<file path="src/rtl/qrng_sample_ctrl_if.sv">
// Qubit measurement req/ack link plus the random-word valid/ready stream.
// master = sequencer side, slave = MCU link / word consumer side.
interface qrng_sample_ctrl_if #(
  parameter int WORD_W = 8
);
  logic              meas_req;
  logic              meas_ack;
  logic              meas_bit;
  logic [WORD_W-1:0] out_data;
  logic              out_valid;
  logic              out_ready;

  modport master (
    output meas_req, out_data, out_valid,
    input  meas_ack, meas_bit, out_ready
  );

  modport slave (
    input  meas_req, out_data, out_valid,
    output meas_ack, meas_bit, out_ready
  );
endinterface

</file>
<file path="src/rtl/qrng_sample_ctrl.sv">
// Requests qubit measurements, tallies outcomes, packs bits MSB-first into words; word valid 2 cycles after final ack.
// out_valid/out_data hold while out_ready is low with no new requests; QRNG_VON_NEUMANN_EN adds pair debiasing.
module qrng_sample_ctrl #(
  parameter int WORD_W  = 8,
  parameter int CNT_W   = 16,
  parameter int TIMEOUT = 255
) (
  input  logic               clk,
  input  logic               rst,
  input  logic               enable,
  qrng_sample_ctrl_if.master bus,
  output logic [CNT_W-1:0]   zero_cnt,
  output logic [CNT_W-1:0]   one_cnt,
  output logic               timeout_err,
  output logic               busy
);

  localparam int          BC_W       = $clog2(WORD_W + 1);
  localparam logic [15:0] TIMER_LAST = 16'(TIMEOUT - 1);

  typedef enum logic [1:0] {S_IDLE, S_WAIT, S_PROC, S_OUT} state_t;

  state_t            state_q, state_d;
  logic [15:0]       timer_q, timer_d;
  logic [BC_W-1:0]   bit_cnt_q, bit_cnt_d;
  logic [WORD_W-1:0] word_q, word_d;
  logic [WORD_W-1:0] out_data_q, out_data_d;
  logic              bit_q, bit_d;
  logic [CNT_W-1:0]  zero_cnt_q, zero_cnt_d;
  logic [CNT_W-1:0]  one_cnt_q, one_cnt_d;
  logic              timeout_err_q, timeout_err_d;
  logic              busy_q, busy_d;
`ifdef QRNG_VON_NEUMANN_EN
  logic              pair_q, pair_d;
  logic              half_q, half_d;
`endif

  logic              shift_en;
  logic              shift_bit;

  always_comb begin
    state_d       = state_q;
    timer_d       = timer_q;
    bit_cnt_d     = bit_cnt_q;
    word_d        = word_q;
    out_data_d    = out_data_q;
    bit_d         = bit_q;
    zero_cnt_d    = zero_cnt_q;
    one_cnt_d     = one_cnt_q;
    timeout_err_d = timeout_err_q;
`ifdef QRNG_VON_NEUMANN_EN
    pair_d        = pair_q;
    half_d        = half_q;
`endif
    shift_en      = 1'b0;
    shift_bit     = bit_q;

    case (state_q)
      S_IDLE: begin
        if (enable) begin
          state_d = S_WAIT;
          timer_d = '0;
        end
      end

      S_WAIT: begin
        if (bus.meas_ack) begin
          bit_d   = bus.meas_bit;
          state_d = S_PROC;
        end else if (timer_q == TIMER_LAST) begin
          // Partial word survives a timeout; only a half-pair is dropped.
          timeout_err_d = 1'b1;
          state_d       = S_IDLE;
`ifdef QRNG_VON_NEUMANN_EN
          pair_d        = 1'b0;
`endif
        end else begin
          timer_d = timer_q + 16'd1;
        end
      end

      S_PROC: begin
        if (bit_q) begin
          if (one_cnt_q != '1) one_cnt_d = one_cnt_q + CNT_W'(1);
        end else begin
          if (zero_cnt_q != '1) zero_cnt_d = zero_cnt_q + CNT_W'(1);
        end

`ifdef QRNG_VON_NEUMANN_EN
        // The first bit of an unequal pair is the unbiased output.
        if (!pair_q) begin
          pair_d = 1'b1;
          half_d = bit_q;
        end else begin
          pair_d    = 1'b0;
          shift_en  = (half_q != bit_q);
          shift_bit = half_q;
        end
`else
        shift_en  = 1'b1;
        shift_bit = bit_q;
`endif

        if (shift_en) begin
          word_d    = {word_q[WORD_W-2:0], shift_bit};
          bit_cnt_d = bit_cnt_q + BC_W'(1);
        end

        if (shift_en && (bit_cnt_q == BC_W'(WORD_W - 1))) begin
          out_data_d = word_d;
          bit_cnt_d  = '0;
          state_d    = S_OUT;
        end else if (enable) begin
          state_d = S_WAIT;
          timer_d = '0;
        end else begin
          state_d = S_IDLE;
        end
      end

      S_OUT: begin
        if (bus.out_ready) begin
          if (enable) begin
            state_d = S_WAIT;
            timer_d = '0;
          end else begin
            state_d = S_IDLE;
          end
        end
      end

      default: state_d = S_IDLE;
    endcase

    busy_d = (state_d != S_IDLE);
  end

  always_ff @(posedge clk) begin
    if (rst) begin
      state_q       <= S_IDLE;
      timer_q       <= '0;
      bit_cnt_q     <= '0;
      word_q        <= '0;
      out_data_q    <= '0;
      bit_q         <= 1'b0;
      zero_cnt_q    <= '0;
      one_cnt_q     <= '0;
      timeout_err_q <= 1'b0;
      busy_q        <= 1'b0;
`ifdef QRNG_VON_NEUMANN_EN
      pair_q        <= 1'b0;
      half_q        <= 1'b0;
`endif
    end else begin
      state_q       <= state_d;
      timer_q       <= timer_d;
      bit_cnt_q     <= bit_cnt_d;
      word_q        <= word_d;
      out_data_q    <= out_data_d;
      bit_q         <= bit_d;
      zero_cnt_q    <= zero_cnt_d;
      one_cnt_q     <= one_cnt_d;
      timeout_err_q <= timeout_err_d;
      busy_q        <= busy_d;
`ifdef QRNG_VON_NEUMANN_EN
      pair_q        <= pair_d;
      half_q        <= half_d;
`endif
    end
  end

  assign bus.meas_req  = (state_q == S_WAIT);
  assign bus.out_valid = (state_q == S_OUT);
  assign bus.out_data  = out_data_q;
  assign zero_cnt      = zero_cnt_q;
  assign one_cnt       = one_cnt_q;
  assign timeout_err   = timeout_err_q;
  assign busy          = busy_q;

endmodule

</file>
<file path="src/flat_wrapper.sv">
// flat-port wrapper written by rule: the top's interface ports become plain ports
module qrng_sample_ctrl_flat 
#(
  parameter int WORD_W  = 8,
  parameter int CNT_W   = 16,
  parameter int TIMEOUT = 255
)
  (clk, rst, enable, zero_cnt, one_cnt, timeout_err, busy, bus_meas_req, bus_out_data, bus_out_valid, bus_meas_ack, bus_meas_bit, bus_out_ready);
  qrng_sample_ctrl_if #(.WORD_W(WORD_W)) bus_i ();
  input  logic clk;
  input  logic rst;
  input  logic enable;
  output logic [CNT_W-1:0] zero_cnt;
  output logic [CNT_W-1:0] one_cnt;
  output logic timeout_err;
  output logic busy;
  output wire logic [$bits(bus_i.meas_req)-1:0] bus_meas_req;
  output wire logic [$bits(bus_i.out_data)-1:0] bus_out_data;
  output wire logic [$bits(bus_i.out_valid)-1:0] bus_out_valid;
  input wire logic [$bits(bus_i.meas_ack)-1:0] bus_meas_ack;
  input wire logic [$bits(bus_i.meas_bit)-1:0] bus_meas_bit;
  input wire logic [$bits(bus_i.out_ready)-1:0] bus_out_ready;
  assign bus_meas_req = bus_i.meas_req;
  assign bus_out_data = bus_i.out_data;
  assign bus_out_valid = bus_i.out_valid;
  assign bus_i.meas_ack = bus_meas_ack;
  assign bus_i.meas_bit = bus_meas_bit;
  assign bus_i.out_ready = bus_out_ready;
  qrng_sample_ctrl #(.WORD_W(WORD_W), .CNT_W(CNT_W), .TIMEOUT(TIMEOUT)) u_core (.clk(clk), .rst(rst), .enable(enable), .bus(bus_i), .zero_cnt(zero_cnt), .one_cnt(one_cnt), .timeout_err(timeout_err), .busy(busy));
endmodule
</file>
<file path="config.mk">
export PLATFORM = asap7
export DESIGN_NAME = qrng_sample_ctrl_flat
export DESIGN_NICKNAME = d
export VERILOG_FILES = /design/src/rtl/qrng_sample_ctrl_if.sv /design/src/rtl/qrng_sample_ctrl.sv /design/src/flat_wrapper.sv
export SDC_FILE = /design/constraint.sdc
export NUM_CORES = 1
export LEC_CHECK = 0
export BUFFER_PORTS_ARGS = -buffer_cell BUFx2_ASAP7_75t_R
export CAP_MARGIN = 20
export CORE_ASPECT_RATIO = 1.75
export CORE_UTILIZATION = 45
export CORNER = WC
export DETAILED_ROUTE_END_ITERATION = 12
export GPL_TIMING_DRIVEN = 0
export PLACE_DENSITY = 0.66
export SYNTH_ARGS = -nofsm -noshare
export SYNTH_HDL_FRONTEND = slang
export SYNTH_SLANG_ARGS = --single-unit
</file>
<file path="constraint.sdc">
# times in ps, capacitances in fF
create_clock -name clk -period 560 [get_ports clk]
set_input_delay 56 -clock clk [delete_from_list [all_inputs] [get_ports clk]]
set_output_delay 56 -clock clk [all_outputs]
set_load 1 [all_outputs]
</file>
## Word level (Yosys, flattened, before mapping)

Index checks and enable logic that the tools add are counted.

- Flip-flop bits (word level): 72
- Output and inout port bits: 44
- Input port bits: 6

- Mux-type cells: 14
- Equal/unequal tests: 11
- Bitwise logic cells: 2
- Reduce and logical (&&, ||, !) cells: 8
- Add/subtract/negate cells: 4

Operators with widths:

| cell | number |
|---|---|
| $mux 16 | 5 |
| $pmux 16 s4 | 1 |
| $add 16x1->16 const B | 3 |
| $ne 16x16->1 const B | 2 |
| $eq 16x8->1 const B | 1 |
| $mux 2 | 5 |
| $reduce_and 3->1 | 3 |
| $pmux 2 s4 | 1 |
| $ne 2x2->1 const B | 3 |
| $add 4x1->4 const B | 1 |
| $eq 2x2->1 const B | 2 |
| $eq 4x3->1 const B | 1 |
| $mux 4 | 1 |
| $reduce_and 2->1 | 2 |
| $reduce_and 4->1 | 1 |
| $eq 2x1->1 const B | 1 |
| $logic_not 2->1 | 1 |
| $ne 2x1->1 const B | 1 |
| $not 1->1 | 2 |
| $reduce_bool 2->1 | 1 |
| $mux 1 | 1 |

## Depth between registers and ports, before layout

Gate-level depths: netlist (run 1).

- Word-level depth: 5
- Mapped depth: 9
- Gate-level depth less buffers: 6

## Worst setup path after synthesis (run 1)

Ideal clock, no wire load.

- Kind: register -> register
- Start point: register u_core.state_q[1]
- End point: register u_core.timer_q[6]
- Path buffers: 1
- Slack: 42.6 ps
- Clock period less this slack: 517.4 ps
- Data required time: 531.9 ps
- Library setup time: 28.1 ps
- Data arrival time: 489.2 ps
- Stages on the path, launching flop included: 8
- Cells stage by stage: DFFHQNx1 > INVx1 > AND5x1 > BUFx2 > OR4x1 > OR5x1 > XOR2x2 > AND2x2

- Cells in the longest elaborated chain, start to end: 3
- Elaborated cells between the ends (all ways): 10
- Classes of those cells: 7 x eq/ne; 1 x mux; 2 x reduce/logical

Ends and longest elaborated chain:

| element | RTL line | RTL |
|---|---|---|
| start: declaration | qrng_sample_ctrl.sv:23 | `state_t state_q, state_d;` |
| start signal: assignment | qrng_sample_ctrl.sv:155 | `state_q <= state_d;` |
| $eq 2x2->1 or $eq 2x1->1 (tied branches) | qrng_sample_ctrl.sv:58 | `case (state_q)` |
| $ne 2x2->1 (no source line) or $ne 2x1->1 (tied branches) | - |  |
| $reduce_and 4->1 (no source line) | - |  |
| end signal: assignment | qrng_sample_ctrl.sv:156 | `timer_q <= timer_d;` |
| end: declaration | qrng_sample_ctrl.sv:24 | `logic [15:0] timer_q, timer_d;` |

Several ways; a longest one is shown, not always the timed one.
A chain may end at the register's enable or synchronous reset.

## Worst setup path in the final report (run 1)

- Start point: register u_core.zero_cnt_q[0] (netlist: u_core.zero_cnt[0])
- End point: register u_core.zero_cnt_q[9] (netlist: u_core.zero_cnt[9])

- Cells in the longest elaborated chain, start to end: 2
- Elaborated cells between the ends (all ways): 3
- Classes of those cells: 1 x add/sub; 1 x eq/ne; 1 x reduce/logical

Ends and longest elaborated chain:

| element | RTL line | RTL |
|---|---|---|
| start: declaration | qrng_sample_ctrl.sv:29 | `logic [CNT_W-1:0] zero_cnt_q, zero_cnt_d;` |
| start signal: assignment | qrng_sample_ctrl.sv:161 | `zero_cnt_q <= zero_cnt_d;` |
| branches (longest 2 deep; another with $add 16x1->16) | - |  |

Several ways; the timed one is not identified.

==> results of run 1 <==
layout make-up:
class,instances,area share
buffer,34,0.0431
clock buffer,13,0.0238
clock inverter,2,0.00251
inverter,70,0.0526
multi-input combinational,231,0.398
sequential,72,0.361
tap,102,0.0511
timing repair buffer,54,0.0677
layer usage:
| metal | vias up | GRT usage | part of all wire |
|---|---|---|---|
| M1 | 1463 | - | - |
| M2 | 1877 | 0.131 | 0.37 |
| M3 | 127 | 0.153 | 0.52 |
| M4 | 38 | 0.0230 | 0.062 |
| M5 | 0 | 0.0338 | 0.048 |
| M6 | 0 | 0 | 0 |
| M7 | - | 0 | 0 |
power groups by stage:
| stage | sequential (W) | clock, W | combinational [W] |
|---|---|---|---|
| 6_report | 0.000122 | 0.0000742 | 0.0000124 |
| 5_1_grt | 0.000122 | 0.0000793 | 0.0000131 |
| 4_1_cts | 0.000122 | 0.0000756 | 0.0000121 |
| 3_5_place_dp | 0.000127 | 0 | 0.0000121 |
| 3_3_place_gp | 0.000127 | 0 | 0.0000121 |
| 2_1_floorplan | 0.000127 | 0 | 0.00000945 |
sequential cells by signal (all words and copies together), names as in the netlist:
name,flops
u_core.state_q,2
u_core.bit_q,1
u_core.one_cnt,16
u_core.timeout_err,1
u_core.bit_cnt_q,4
u_core.zero_cnt,16
u_core.busy,1
u_core.word_q,7
u_core.bus.out_data,8
u_core.timer_q,16
cells in the final DEF, fill, tap and decap left out, types with 9 or more instances in the layout:
cell       n
OR4x1     17
BUFx4      9
OA211x2   20
OAI21x1    9
OR2x2     15
XNOR2x2   10
OR3x1     29
AND3x1    36
NAND2x1   32
DFFHQNx1  72
INVx1     70
NOR2x1    11
AND2x2    14
BUFx2     86
per-stage QoR:
stage	setup slack, ps	hold WS (ps)	utilization	instances
global route	9.80	21.4	0.536	578
floorplan	42.6	78.3	-	407
CTS	4.10	22.8	0.532	573
detailed placement	6.70	85.5	0.518	558
finish	21.6	24.5	0.536	578
global placement	2.77	83.9	0.518	558
logic make-up (layout without fill, tap and decap cells):
| family | count (synthesis) | after routing |
|---|---|---|
| buf+inv | 104 | 173 |
| flops | 72 | 72 |
| xor+xnor | 12 | 12 |
| simple gates | 174 | 174 |
| compound gates | 45 | 45 |
worst paths after layout:
path,to,slack (ps),cells after the start
max reg2reg,u_core.zero_cnt[9],22,6
min reg2reg,u_core.zero_cnt[15],85,1
max,u_core.zero_cnt[9],22,6
min,u_core.state_q[1],25,3
critical path, stage by stage (launching register included):
cell and delay [ps]:
DFFHQNx1 111, OR5x1 96, OR5x1 98, OAI21x1 62
OR5x1 70, XNOR2x2 62, NOR2x1 15
==> flow_metrics.py, run 1 <==
metrics = {
    "floorplan": {
        "fp.dieArea_sq_um": 158,
        "core_sq_um": 109,
        "rows": 51,
        "start_util": 0.458,
        "die_y_um": 15.9,
        "die_w_um": 9.95,
        "io_pins": 50,
    },
    "grt": {
        "grt_pass1_vias": 3328,
        "grtUsageTotal": 0.0702,
        "overflow": 0,
        "grt_max_degree": 12,
        "grt_pass1_wl_mm": 1.43,
    },
    "synth": {
        "yosysWarnings": 1,
        "synth_area_sq_um": 49.7,
        "synth_comb_area_leader": "simple AND/OR/NAND/NOR gates",
        "synthAdderAreaFrac": 0,
        "async_flop_share": 0,
        "ys.flop_type": "DFFHQNx1",
        "post-synth-top-count-cell": "DFFHQNx1",
        "ys_ff_latch": 72,
        "synth_compound_area_frac": 0.105,
        "ys_seq_area_frac": 0.422,
        "ys_top_cells_by_area": "DFFHQNx1 (42%), AND3x1 (6.3%), INVx1 (6.2%)",
        "yosys.area_share.xor_xnor": 0.0387,
        "yosys-top-cells-count": "DFFHQNx1 (72), INVx1 (70), AND3x1 (36)",
        "synth_cell_types": 24,
        "synth-simple-area-share": 0.322,
        "yosysTopAreaCellShare": 0.422,
        "syn_avg_cell_area_sq_um": 0.122,
        "synthCells": 407,
        "synth_area_leader_cell": "DFFHQNx1",
        "synth_fp_nets": 413,
    },
    "pwr": {
        "p_int_w": 0.000160,
        "p_seq_frac": 0.585,
        "swShare": 0.230,
        "power_switching_w": 0.0000480,
        "p_per_area_mw_per_mm2": 3590,
        "combPwrFrac": 0.059,
        "p_leak_nw": 793,
        "clock_power_share": 0.355,
        "max-vdd-ir-drop_v": 0.000960,
        "power.total_w": 0.000209,
    },
    "routing": {
        "via_per_inst": 6.06,
        "wl_m4_um": 55,
        "wl_um": 881,
        "wl_per_cell_um": 1.52,
        "initialDrtViolationCount": 59,
        "m2_length_um": 322,
        "vias": 3505,
        "wl_m3_um": 460,
        "drc": 0,
        "drt_pass1_iterations": 4,
        "ant_nets": 0,
    },
    "critical_path": {
        "cp-start-kind": "flop",
        "end_kind": "flop",
        "worstPathRequired_ps": 628,
        "cp_max_fo": 9,
        "critical_path_class": "flop to flop",
        "arrival_ps": 607,
        "regToRegStartpoint": "u_core.zero_cnt[0]",
        "crit_start": "u_core.zero_cnt[0]",
    },
    "clock_tree": {
        "cts.sinks": 72,
        "cts_hold_buf": 0,
        "cts_root_buf": "BUFx4",
        "clk_latency_ps": 91,
        "cts_buffers": 9,
        "clk_pin_slew_ps": 34,
        "cts_resized": 0,
        "cts_tree": "built",
        "post-cts-setup-buffers": 0,
        "htreeDepth": 3,
        "cts_buffer_depth": 2,
    },
    "placement": {
        "portBuffers": 49,
        "dpl_cell_area_sq_um": 56.3,
        "place.gp.congestion": 0.523,
        "dp_hpwl_um": 674,
    },
    "sta": {
        "worstMarginPinSlew_ps": 97.6,
        "relSlewSlack": 0.695,
        "period_share": 0.961,
        "setup-tns-final_ps": 0,
        "fmax_mhz": 1860,
        "setup_viol": 0,
        "skew_ps": 5.87,
        "rsz0062_at_grt": "false",
        "maxSlewViolCount": 0,
        "min_period_ps": 538,
        "hold_violations": 0,
    },
    "layout": {
        "fillers": 640,
        "nets": 478,
        "regArea_sq_um": 21.0,
        "drive_gt1_frac": 0.357,
        "design_area_sq_um": 58.2,
        "antenna_cells": 0,
        "area_delta_synth_final_pct": 17.0,
        "multi_input_area_sq_um": 23.2,
    },
    "worst_hold_path": {
        "min_from": "rst",
        "hold_path_class": "primary input to flop",
    },
    "job": {
        "max-cap-violations": 0,
    },
    "outcome": {
        "status": "completed",
    },
}
(Power assumes the default switching activity.)
==> run 2, diff against run 1 <==
PLACE_DENSITY = 0.63   (was 0.66)
==> flow_metrics.py, run 2 (same netlist as run 1, synthesis figures left out) <==
metrics = {
    "pwr": {
        "clock_power_share": 0.410,
        "max-vdd-ir-drop_v": 0.00121,
        "power_switching_w": 0.0000485,
        "p_leak_nw": 806,
        "combPwrFrac": 0.055,
        "p_int_w": 0.000179,
        "p_seq_frac": 0.536,
        "swShare": 0.213,
        "p_per_area_mw_per_mm2": 3880,
    },
    "clock_tree": {
        "cts_root_buf": "BUFx4",
        "cts.sinks": 72,
        "clk_pin_slew_ps": 34,
        "cts_buffer_depth": 2,
        "cts_buffers": 9,
        "clk_latency_ps": 91,
        "cts_tree": "built",
        "cts_resized": 0,
        "htreeDepth": 3,
    },
    "critical_path": {
        "reg2reg_setup_slack_ps": 35,
        "regToRegStartpoint": "u_core.zero_cnt[1]",
        "cp-start-kind": "flop",
        "cp_max_fo": 7,
        "critical_path_class": "flop to flop",
        "arrival_ps": 615,
        "crit_path_frequent_cell": "OR5x1",
        "end_kind": "flop",
        "critPathMaxStageDelay_ps": 106,
        "path_cells": "OR5x1, OR5x1, OAI21x1, BUFx2, OR3x1, XNOR2x2, AND2x2",
        "crit_slowest_cell": "DFFHQNx1",
        "worstPathRequired_ps": 650,
        "crit_start": "u_core.zero_cnt[1]",
    },
    "sta": {
        "fmax_mhz": 1900,
        "setup_viol": 0,
        "rsz0062_at_grt": "false",
        "hold_violations": 0,
        "skew_ps": 6.05,
        "maxSlewViolCount": 0,
        "worstMarginPinSlew_ps": 89.8,
        "fin_ws_ps": 34.5,
        "whs_ps": 22.3,
        "relSlewSlack": 0.719,
        "setup-tns-final_ps": 0,
        "min_period_ps": 525,
        "period_share": 0.938,
    },
    "floorplan": {
        "die_y_um": 15.9,
        "die_w_um": 9.95,
        "fp.dieArea_sq_um": 158,
        "start_util": 0.458,
        "rows": 51,
        "core_sq_um": 109,
        "io_pins": 50,
    },
    "grt": {
        "overflow": 0,
        "grt_pass1_vias": 3376,
        "grt_pass1_wl_mm": 1.44,
        "grtUsageTotal": 0.0714,
        "grt_max_degree": 12,
    },
    "routing": {
        "drc": 0,
        "drt_pass1_iterations": 4,
        "initialDrtViolationCount": 60,
        "ant_nets": 0,
        "wl_per_cell_um": 1.52,
        "vias": 3475,
        "wl_um": 879,
        "via_per_inst": 5.99,
    },
    "layout": {
        "area_delta_synth_final_pct": 18.2,
        "final_common_cell": "BUFx2",
        "final_cell_mix": "BUFx2 (89), DFFHQNx1 (72), INVx1 (70)",
        "nets": 479,
        "antenna_cells": 0,
        "design_area_sq_um": 58.8,
        "drive_gt1_frac": 0.360,
        "final_cells": 580,
        "fillers": 646,
    },
    "placement": {
        "dp_hpwl_um": 674,
        "portBuffers": 49,
        "place.gp.congestion": 0.520,
        "pre_cts_slack_ps": 5.01,
        "dp.cells": 558,
        "dpl_cell_area_sq_um": 56.3,
    },
    "job": {
        "max-cap-violations": 0,
    },
    "worst_hold_path": {
        "hold_path_class": "primary input to flop",
        "min_from": "rst",
    },
    "outcome": {
        "status": "completed",
    },
}
[run 2: changes by cell type in the layout (fill, tap and decap cells not counted)]
cell	change
BUFx2	+3
INVx3	-2
BUFx10	+1
BUFx24	+1
BUFx4f	-1
[run 2: what timing repair did]
action	in CTS	in global routing
hold buffers	0	0
setup buffers	0	6
endpoints found under the setup margin	0	2
[run 2: critical path: cells and delay by family (launching register included)]
family	cells	cell delay [ps]
AND/OR/NAND/NOR	4	257
XOR/XNOR	1	55
flip-flops	1	106
AO/OA/AOI/OAI	1	54
buffers and inverters	1	50
[run 2: area by class of cell]
class	count	area (sq um)	area share
Sequential cell	72	21.0	0.357
Inverter	70	3.06	0.0521
Tap cell	102	2.97	0.0506
Clock buffer	16	2.06	0.0350
Multi-Input combinational cell	231	23.2	0.394
Buffer	34	2.51	0.0427
Timing Repair Buffer	55	4.01	0.0682
[run 2: per-layer routing]
| layer | track usage | up-vias | routed length, um |
|---|---|---|---|
| M5 | 0.0351 | 0 | 43 |
| M6 | 0 | 0 | 0 |
| M1 | - | 1466 | - |
| M7 | 0 | - | 0 |
| M4 | 0.0201 | 40 | 52 |
| M3 | 0.157 | 128 | 462 |
| M2 | 0.133 | 1841 | 320 |
[run 2: power by group through the flow]
stage | Combinational [W] | Sequential [W] | Clock (W)
finish | 0.0000125 | 0.000122 | 0.0000935
global route | 0.0000132 | 0.000122 | 0.0000981
CTS | 0.0000122 | 0.000122 | 0.0000945
detailed placement | 0.0000122 | 0.000127 | 0
global placement | 0.0000121 | 0.000127 | 0
floorplan | 0.00000945 | 0.000127 | 0
[run 2: final timing paths]
kind | endpoint | depth (start not counted)
setup / recovery | u_core.zero_cnt[4] | 7
hold / removal | u_core.state_q[1] | 3
setup reg to reg | u_core.zero_cnt[4] | 7
hold reg to reg | u_core.one_cnt[15] | 1
[run 2: through the flow]
step,total power [W],util
floorplan,0.000136,-
global placement,0.000139,0.518
detailed placement,0.000139,0.518
CTS,0.000229,0.537
global route,0.000233,0.541
finish,0.000228,0.541
